**config.mk**
```make
export PLATFORM = ihp-sg13g2
export DESIGN_NAME = scan_decoder
export DESIGN_NICKNAME = d
export VERILOG_FILES = /design/src/rtl/scan_decoder.sv
export SDC_FILE = /design/constraint.sdc
export NUM_CORES = 1
export LEC_CHECK = 0
export BUFFER_PORTS_ARGS = -buffer_cell sg13g2_buf_2
export CORE_ASPECT_RATIO = 1.2
export CORE_MARGIN = 20
export CORE_UTILIZATION = 60
export DETAILED_ROUTE_END_ITERATION = 16
export PLACE_DENSITY = 0.86
export SYNTH_ARGS = -nofsm -noshare
export SYNTH_HDL_FRONTEND = slang
export SYNTH_SLANG_ARGS = --single-unit
```
**constraint.sdc**
```tcl
create_clock -name clk -period 1.9 [get_ports clk]
set_input_delay 0.38 -clock clk [delete_from_list [all_inputs] [get_ports clk]]
set_output_delay 0.38 -clock clk [all_outputs]
set_load 0.05 [all_outputs]
```
**src/rtl/scan_decoder.sv**
```systemverilog
// One-hot channel select decoder with an autonomous display-scan engine.
// Direct mode registers a decode of sel; scan mode walks every channel with dwell, blanking and a mask.
module scan_decoder #(
   parameter int SEL_W      = 3,
   parameter int CHANNELS   = 8,
   parameter int PRESCALE   = 100000,
   parameter int BLANK      = 0,
   parameter int ACTIVE_LOW = 1
) (
   input  logic                clk,
   input  logic                reset,
   input  logic                en,
   input  logic                mode,
   input  logic [SEL_W-1:0]    sel,
   input  logic [CHANNELS-1:0] mask,
   output logic [CHANNELS-1:0] yout,
   output logic [SEL_W-1:0]    idx,
   output logic                frame
);

   localparam int PW = (PRESCALE > 1) ? $clog2(PRESCALE) : 1;
   localparam logic [PW-1:0]       PCNT_LAST  = PW'(PRESCALE - 1);
   localparam logic [PW-1:0]       BLANK_LAST = (BLANK > 0) ? PW'(BLANK - 1) : '0;
   localparam logic [SEL_W-1:0]    IDX_LAST   = SEL_W'(CHANNELS - 1);
   localparam logic [CHANNELS-1:0] INACTIVE   = (ACTIVE_LOW != 0) ? '1 : '0;

   typedef enum logic [1:0] {
      ST_OFF,
      ST_DIRECT,
      ST_BLANK,
      ST_DRIVE
   } state_t;

   // With no blank interval a slot opens directly in the driving state.
   localparam state_t SLOT_FIRST = (BLANK == 0) ? ST_DRIVE : ST_BLANK;

   state_t              state_q, state_d;
   logic [PW-1:0]       pcnt_q, pcnt_d;
   logic [SEL_W-1:0]    idx_q, idx_d;
   logic                frame_q, frame_d;
   logic [CHANNELS-1:0] yout_q, yout_d;
   logic [SEL_W-1:0]    idx_next;

   // Out-of-range indices and masked channels both decode to all-inactive.
   function automatic logic [CHANNELS-1:0] decode(input logic [SEL_W-1:0] n,
                                                  input logic [CHANNELS-1:0] m);
      logic [CHANNELS-1:0] hot;
      hot = '0;
      for (int i = 0; i < CHANNELS; i++) begin
         hot[i] = (n == SEL_W'(i)) && m[i];
      end
      return (ACTIVE_LOW != 0) ? ~hot : hot;
   endfunction

   always_comb begin
      state_d  = state_q;
      pcnt_d   = pcnt_q;
      idx_d    = idx_q;
      frame_d  = 1'b0;
      yout_d   = INACTIVE;
      idx_next = (idx_q == IDX_LAST) ? '0 : idx_q + 1'b1;

      if (!en) begin
         state_d = ST_OFF;
         pcnt_d  = '0;
         idx_d   = '0;
      end else begin
         case (state_q)
            ST_OFF, ST_DIRECT: begin
               state_d = mode ? SLOT_FIRST : ST_DIRECT;
               pcnt_d  = '0;
               idx_d   = '0;
            end
            ST_BLANK: begin
               if (!mode) begin
                  state_d = ST_DIRECT;
                  pcnt_d  = '0;
                  idx_d   = '0;
               end else begin
                  pcnt_d = pcnt_q + 1'b1;
                  if (pcnt_q == BLANK_LAST) begin
                     state_d = ST_DRIVE;
                  end
               end
            end
            ST_DRIVE: begin
               if (!mode) begin
                  state_d = ST_DIRECT;
                  pcnt_d  = '0;
                  idx_d   = '0;
               end else if (pcnt_q == PCNT_LAST) begin
                  state_d = SLOT_FIRST;
                  pcnt_d  = '0;
                  idx_d   = idx_next;
                  frame_d = (idx_q == IDX_LAST);
               end else begin
                  pcnt_d = pcnt_q + 1'b1;
               end
            end
            default: begin
               state_d = ST_OFF;
               pcnt_d  = '0;
               idx_d   = '0;
            end
         endcase
      end

      // Output follows the state being entered so every output stays registered.
      case (state_d)
         ST_DIRECT: yout_d = decode(sel, mask);
         ST_DRIVE:  yout_d = decode(idx_d, mask);
         default:   yout_d = INACTIVE;
      endcase
   end

   always_ff @(posedge clk or posedge reset) begin
      if (reset) begin
         state_q <= ST_OFF;
         pcnt_q  <= '0;
         idx_q   <= '0;
         frame_q <= 1'b0;
         yout_q  <= INACTIVE;
      end else begin
         state_q <= state_d;
         pcnt_q  <= pcnt_d;
         idx_q   <= idx_d;
         frame_q <= frame_d;
         yout_q  <= yout_d;
      end
   end

   assign yout  = yout_q;
   assign idx   = idx_q;
   assign frame = frame_q;

endmodule

```
==> results of run 1 <==
==> critical path: stages, from the launching register on <==
cell	delay (ns)
dfrbpq_1	0.25
and4_1	0.25
nand4_1	0.22
nor4_1	0.30
nand2_1	0.12
xor2_1	0.11
nor2_1	0.07
==> placed cells by master, fill, tap and decap left out, types with 2 or more instances in the layout <==
| master | netlist | routed |
|---|---|---|
| a21o_1 | 2 | 2 |
| a21oi_1 | 5 | 5 |
| and2_1 | 6 | 6 |
| and3_1 | 3 | 3 |
| and4_1 | 3 | 3 |
| buf_1 | 2 | 5 |
| buf_2 | 0 | 27 |
| buf_4 | 0 | 9 |
| dfrbpq_1 | 31 | 31 |
| inv_1 | 15 | 16 |
| mux2_2 | 2 | 2 |
| nand2_1 | 16 | 16 |
| nand3_1 | 6 | 6 |
| nand4_1 | 10 | 10 |
| nor2_1 | 26 | 26 |
| nor2b_1 | 7 | 7 |
| nor3_1 | 3 | 3 |
| nor4_1 | 3 | 3 |
| o21ai_1 | 3 | 3 |
| xnor2_1 | 9 | 9 |
| xor2_1 | 9 | 9 |
==> cell usage after synthesis <==
cell       n
a21o_1     2
a21oi_1    5
and2_1     6
and3_1     3
and4_1     3
buf_1      2
dfrbpq_1  31
inv_1     15
mux2_2     2
nand2_1   16
nand2b_1   1
nand3_1    6
nand3b_1   1
nand4_1   10
nor2_1    26
nor2_2     1
nor2b_1    7
nor3_1     3
nor3_2     1
nor4_1     3
nor4_2     1
o21ai_1    3
or2_2      1
or4_1      1
xnor2_1    9
xor2_1     9
==> flip-flops by register name, indices dropped and copies added (netlist names) <==
signal   cells
yout         8
pcnt_q      17
frame        1
state_q      2
idx          3
==> power groups by stage <==
stage | clock network [µW] | registers [µW] | logic (µW)
after floorplan | 0 | 897 | 22.6
after global placement | 0 | 897 | 41.3
after detailed placement | 0 | 897 | 42.9
after CTS | 327 | 888 | 43.3
after global routing | 350 | 888 | 47.1
final | 318 | 888 | 43.2
==> final cells by class <==
| class | count | share of cell area [%] |
|---|---|---|
| clock inverter | 1 | 0.168 |
| sequential | 31 | 46.9 |
| timing repair buffer | 32 | 8.68 |
| inverter | 15 | 2.52 |
| clock buffer | 9 | 4.03 |
| multi-input combinational | 120 | 37.7 |
==> per-layer routing <==
layer | global-route usage (%) | vias up
Metal5 | 0 | -
Metal4 | 0 | 0
Metal3 | 8.69 | 31
Metal2 | 17.3 | 581
Metal1 | - | 665
==> worst paths after layout <==
check / start / endpoint / slack [ns] / cells after the start
max reg2reg: pcnt_q[0] / pcnt_q[16] / 0.45 / 6
min reg2reg: pcnt_q[0] / pcnt_q[0] / 0.35 / 1
max in group asynchronous: reset / pcnt_q[11] / 0.89 / 4
min: mask[5] / yout[5] / 0.31 / 3
max: pcnt_q[0] / pcnt_q[16] / 0.45 / 6
min in group asynchronous: reset / idx[2] / 0.53 / 2
==> cells by family (layout without fill, tap and decap cells) <==
group                  Yosys count  count (layout)
AND/OR/NAND/NOR                 90              90
flip-flops                      31              31
XOR/XNOR                        18              18
buffers and inverters           17              57
AO/OA/AOI/OAI                   10              10
multiplexers                     2               2
==> stage by stage <==
| stage | hold WS [ns] | setup WS, ns | total power (µW) |
|---|---|---|---|
| floorplan | 0.294 | 0.655 | 920 |
| finish | 0.308 | 0.450 | 1250 |
| detailed placement | 0.335 | 0.499 | 940 |
| CTS | 0.304 | 0.460 | 1260 |
| global route | 0.292 | 0.356 | 1280 |
| global placement | 0.313 | 0.536 | 939 |
==> flow_summary.yaml, run 1 <==
floorplan:
  std_cell_rows: 19
  die_height_um: 115
  core_area_um2: 4480
  nWellTaps: 0
  pin_count: 27
  die_w_um: 103
  design.die.area_um2: 11900
  initial_core_util_pct: 63.3
setup_path:
  critPathKind: "reg2reg"
  worstPathMaxFanout: 6
  end_kind: "flip-flop"
  cp-start-kind: "flip-flop"
  crit_required_ns: 1.99
  worst-endpoint-arrival_ns: 1.54
cells_and_area:
  n_antenna_cell: 0
  multi_input_area_um2: 1220
  drive_gt1_share_pct: 20.2
  instances_no_fill: 208
  area_growth_pct: 14.2
  final_area_um2: 3240
  finish.utilization_pct: 72.3
  final_nets: 224
  filler_cell_count: 206
  ff_latch_area_um2: 1520
status:
  status: "finished clean"
synth:
  synth_comb_area_leader: "simple AND/OR/NAND/NOR gates"
  yosysTopAreaCell: "dfrbpq_1"
  syn_area_um2: 2840
  synth_nets: 183
  synthMuxAreaShare_pct: 1.41
  synth.distinct_cells: 26
  ys_warn_count: 1
  syn_avg_cell_area_um2: 16.9
  synth_compound_area_share_pct: 3.45
  synth_cells: 168
  seq_area_frac_synth_pct: 53.5
  synth_xor_xnor_area_share_pct: 9.21
  synth_simple_gate_area_share_pct: 29.0
  ys_ff_latch: 31
  synth_top_cells_by_area: "dfrbpq_1 54%, nor2_1 6.6%, xnor2_1 4.6%"
  yosysTopAreaCellShare_pct: 53.5
sta:
  rsz0062_at_grt: "false"
  fin_worst_skew_ns: 0.00446
  fin_crit_ns: 1.45
  fanout_violations: 0
  maxSlewViolCount: 0
  fmax_mhz: 690
  setup_viol: 0
  worstMarginPinSlew_ns: 0.269
  slew_headroom_pct: 89.3
  hold_viol: 0
  fin_crit_sh_pct: 76.3
  tns_ns: 0
detailed_routing:
  route.metal3.wl_um: 1900
  drt-metal2-wl_um: 2830
  drc: 0
  via_per_inst: 6.14
  ant_nets: 0
  drt_pre_antenna_iters: 4
  dr_total_vias: 1277
  route.metal4.wl_um: 154
  drtIter0Drc: 67
  top_layer: "Metal4"
  wl_um: 4890
  detail_route.wl_per_cell_um: 23.5
clocking:
  cts_setup_buffers: 0
  cts_buffer_depth: 2
  insertion_delay_ns: 0.22
  clkTransAtPathRegs_ns: 0.04
  numCtsBuffers: 9
  holdBufCountCts: 0
  htree_num_levels: 3
  cts_resized: 0
  root_buffer: "buf_4"
  cts_tree: "done"
  cts_sinks: 31
global_route:
  antenna_found_initial: 0
  grt_max_degree: 9
  grt_usage_pct: 6.22
  overflow: 0
  grt_pass1_vias: 1326
  grt_pass1_wl_um: 8110
pwr:
  ir_worst_vdd_mv: 3.47
  switching_share_pct: 13.8
  switching_power_uw: 172
  p_leak_uw: 0.0936
  p_seq_share_pct: 71.1
  p_per_area_nw_per_um2: 386
  power.internal_uw: 1080
  comb_power_share_pct: 3.5
  clkPwrFrac_pct: 25.5
placed_design:
  dp_hpwl_um: 3830
  dpl_cell_area_um2: 3100
  dp_cells: 198
  portBuffers: 26
  gp_congestion: 0.517
job:
  drv_cap: 0
min_path:
  min_path_type: "in2reg"
No activity file was read; power rests on OpenSTA's default activity.
==> inputs of run 2 (changes only) <==
--- a/config.mk
+++ b/config.mk
@@ -5,12 +5,13 @@
 export SDC_FILE = /design/constraint.sdc
 export NUM_CORES = 1
 export LEC_CHECK = 0
+export ABC_AREA = 1
 export BUFFER_PORTS_ARGS = -buffer_cell sg13g2_buf_2
 export CORE_ASPECT_RATIO = 1.2
 export CORE_MARGIN = 20
-export CORE_UTILIZATION = 60
+export CORE_UTILIZATION = 55
 export DETAILED_ROUTE_END_ITERATION = 16
-export PLACE_DENSITY = 0.86
+export PLACE_DENSITY = 0.8
 export SYNTH_ARGS = -nofsm -noshare
 export SYNTH_HDL_FRONTEND = slang
 export SYNTH_SLANG_ARGS = --single-unit
==> constraint.sdc (replaced) <==
create_clock -name clk -period 1.5 [get_ports clk]
set_input_delay 0.3 -clock clk [delete_from_list [all_inputs] [get_ports clk]]
set_output_delay 0.3 -clock clk [all_outputs]
set_load 0.05 [all_outputs]
==> flow_summary.yaml, run 2 <==
status:
  status: "finished with violations"
  violations: "setup timing"
job:
  drv_cap: 0
synth:
  yosysTopAreaCell: "dfrbpq_1"
  synth_compound_area_share_pct: 2.95
  seq_area_frac_synth_pct: 54.8
  synthMuxAreaShare_pct: 0
  syn_area_um2: 2770
  synth.distinct_cells: 20
  ys_ff_latch: 31
  yosysMostFrequentCell: "inv_1"
  synth_simple_gate_area_share_pct: 34.0
  synth_cells: 186
  synthFlopType: "dfrbpq_1"
  ys_top_cells_by_count: "38 x inv_1, 31 x dfrbpq_1, 25 x nor2_1"
  synth_xor_xnor_area_share_pct: 0.524
  synth_nets: 201
  yosysTopAreaCellShare_pct: 54.8
  synth_comb_area_leader: "simple AND/OR/NAND/NOR gates"
  syn_avg_cell_area_um2: 14.9
  synth_top_cells_by_area: "dfrbpq_1 55%, inv_1 7.5%, nor2_1 6.5%"
  ys_warn_count: 1
setup_path:
  crit_required_ns: 1.59
  critPathKind: "reg2reg"
  ff2ff_setup_slack_ns: -0.0002
  worst-endpoint-arrival_ns: 1.59
  end_kind: "flip-flop"
  reg2regPathDepth: 9
  worstPathMaxFanout: 4
  rr_endpoint: "pcnt_q[16]"
  cp-start-kind: "flip-flop"
  r2r_start: "pcnt_q[2]"
  crit_start: "pcnt_q[2]"
detailed_routing:
  dr_total_vias: 1348
  drc: 0
  wl_um: 4980
  drt_pre_antenna_iters: 4
  via_per_inst: 5.66
  ant_nets: 0
  detail_route.wl_per_cell_um: 20.9
  drtIter0Drc: 103
cells_and_area:
  largest_register_ffs: 17
  finish.utilization_pct: 71.4
  drive_gt1_share_pct: 22.3
  top_register: "pcnt_q"
  final_nets: 254
  final_common_cell: "inv_1"
  n_antenna_cell: 0
  layout_common_cells: "39 x inv_1, 28 x dfrbpq_1, 28 x buf_2"
  instances_no_fill: 238
  area_growth_pct: 19.1
clocking:
  holdBufCountCts: 0
  insertion_delay_ns: 0.21
  cts_tree: "done"
  clkTransAtPathRegs_ns: 0.04
  root_buffer: "buf_4"
  cts_sinks: 31
  numCtsBuffers: 9
  cts_buffer_depth: 2
  htree_num_levels: 3
global_route:
  overflow: 0
  grt_pass1_vias: 1295
  grt_max_degree: 9
  antenna_found_initial: 0
  grt_usage_pct: 5.52
  grt_pass1_wl_um: 7420
floorplan:
  pin_count: 27
  core_area_um2: 4620
  die_w_um: 105
  die_height_um: 118
  nWellTaps: 0
  std_cell_rows: 19
  initial_core_util_pct: 60.0
  design.die.area_um2: 12300
min_path:
  hold_depth: 3
  hold_path.startpoint: "mask[3]"
  hold_end: "yout[3]"
  min_path_type: "in2reg"
sta:
  fin_hold_ws_ns: 0.232
  fin_ws_ns: -0.000201
  fanout_violations: 0
  fin_worst_skew_ns: 0.00380
  rsz0062_at_grt: "true"
  slew_headroom_pct: 90.4
  setup_viol: 1
  fmax_mhz: 667
  worstMarginPinSlew_ns: 0.240
  hold_viol: 0
  fin_crit_sh_pct: 100
  fin_crit_ns: 1.50
  maxSlewViolCount: 0
placed_design:
  gp_congestion: 0.480
  portBuffers: 26
  post-place-ws_ns: 0.0528
  dp_cells: 219
  dp_hpwl_um: 3850
pwr:
  p_per_area_nw_per_um2: 480
  p_leak_uw: 0.0941
  ir_worst_vdd_mv: 3.76
  p_total_uw: 1580
## run 2: where the power goes
part / total [µW] / internal (µW) / switching [µW]
clock: 402 / 221 / 181
sequential: 1130 / 1120 / 2.41
combinational: 57.3 / 20.6 / 36.7
total: 1580 / 1360 / 220
## run 2: worst max-delay path by stage
stage / endpoint / slack, ns / cells past startpoint
after global placement: pcnt_q[16] / 0.10 / 9
after detailed placement: pcnt_q[16] / 0.05 / 9
after CTS: yout[4] / 0.02 / 11
final: pcnt_q[16] / -0.0002 / 9
after global routing: pcnt_q[16] / -0.13 / 9
after floorplan: pcnt_q[16] / 0.20 / 9
## run 2: area by class of cell
cell class                      count  area (µm²)
Fill cell                         235        1320
Clock inverter                      1        5.44
Timing Repair Buffer               43         363
Sequential cell                    31        1520
Multi-Input combinational cell    116        1070
Inverter                           38         207
Clock buffer                        9         131
## run 2: what timing repair did
item                       CTS  global route
hold endpoints to repair     0             0
resized for setup            0            10
setup buffers                0             9
setup endpoints to repair    0            12
## run 2: cell families (layout without fill, tap and decap cells)
logic type,count (synthesis),count (layout)
compound gates,9,9
xor+xnor,1,1
buf+inv,39,91
flops,31,31
simple gates,106,106
## run 2: metal layers
layer | wire length (µm) | share of wire, % | track usage (%) | up-vias
Metal1 | - | - | - | 721
Metal2 | 2910 | 58 | 14.8 | 593
Metal3 | 1880 | 38 | 8.10 | 34
Metal4 | 192 | 3.9 | 0 | 0
Metal5 | 0 | 0 | 0 | -
## run 2: stage by stage
| step | setup TNS (ns) | cell area [µm²] |
|---|---|---|
| after floorplan | 0 | 2770 |
| after global placement | 0 | 3060 |
| after detailed placement | 0 | 3060 |
| after CTS | 0 | 3200 |
| after global routing | -0.434 | 3300 |
| final | -0.000201 | 3300 |
## run 2: critical path, stage by stage, from the launching register on
cell and delay [ns]:
dfrbpq_1 0.20, inv_1 0.07, nor3_2 0.15, nand4_1 0.22, nor3_2 0.15, nand4_1 0.18
nor3_2 0.19, nand2_2 0.09, nand2b_2 0.04, nor2b_2 0.09
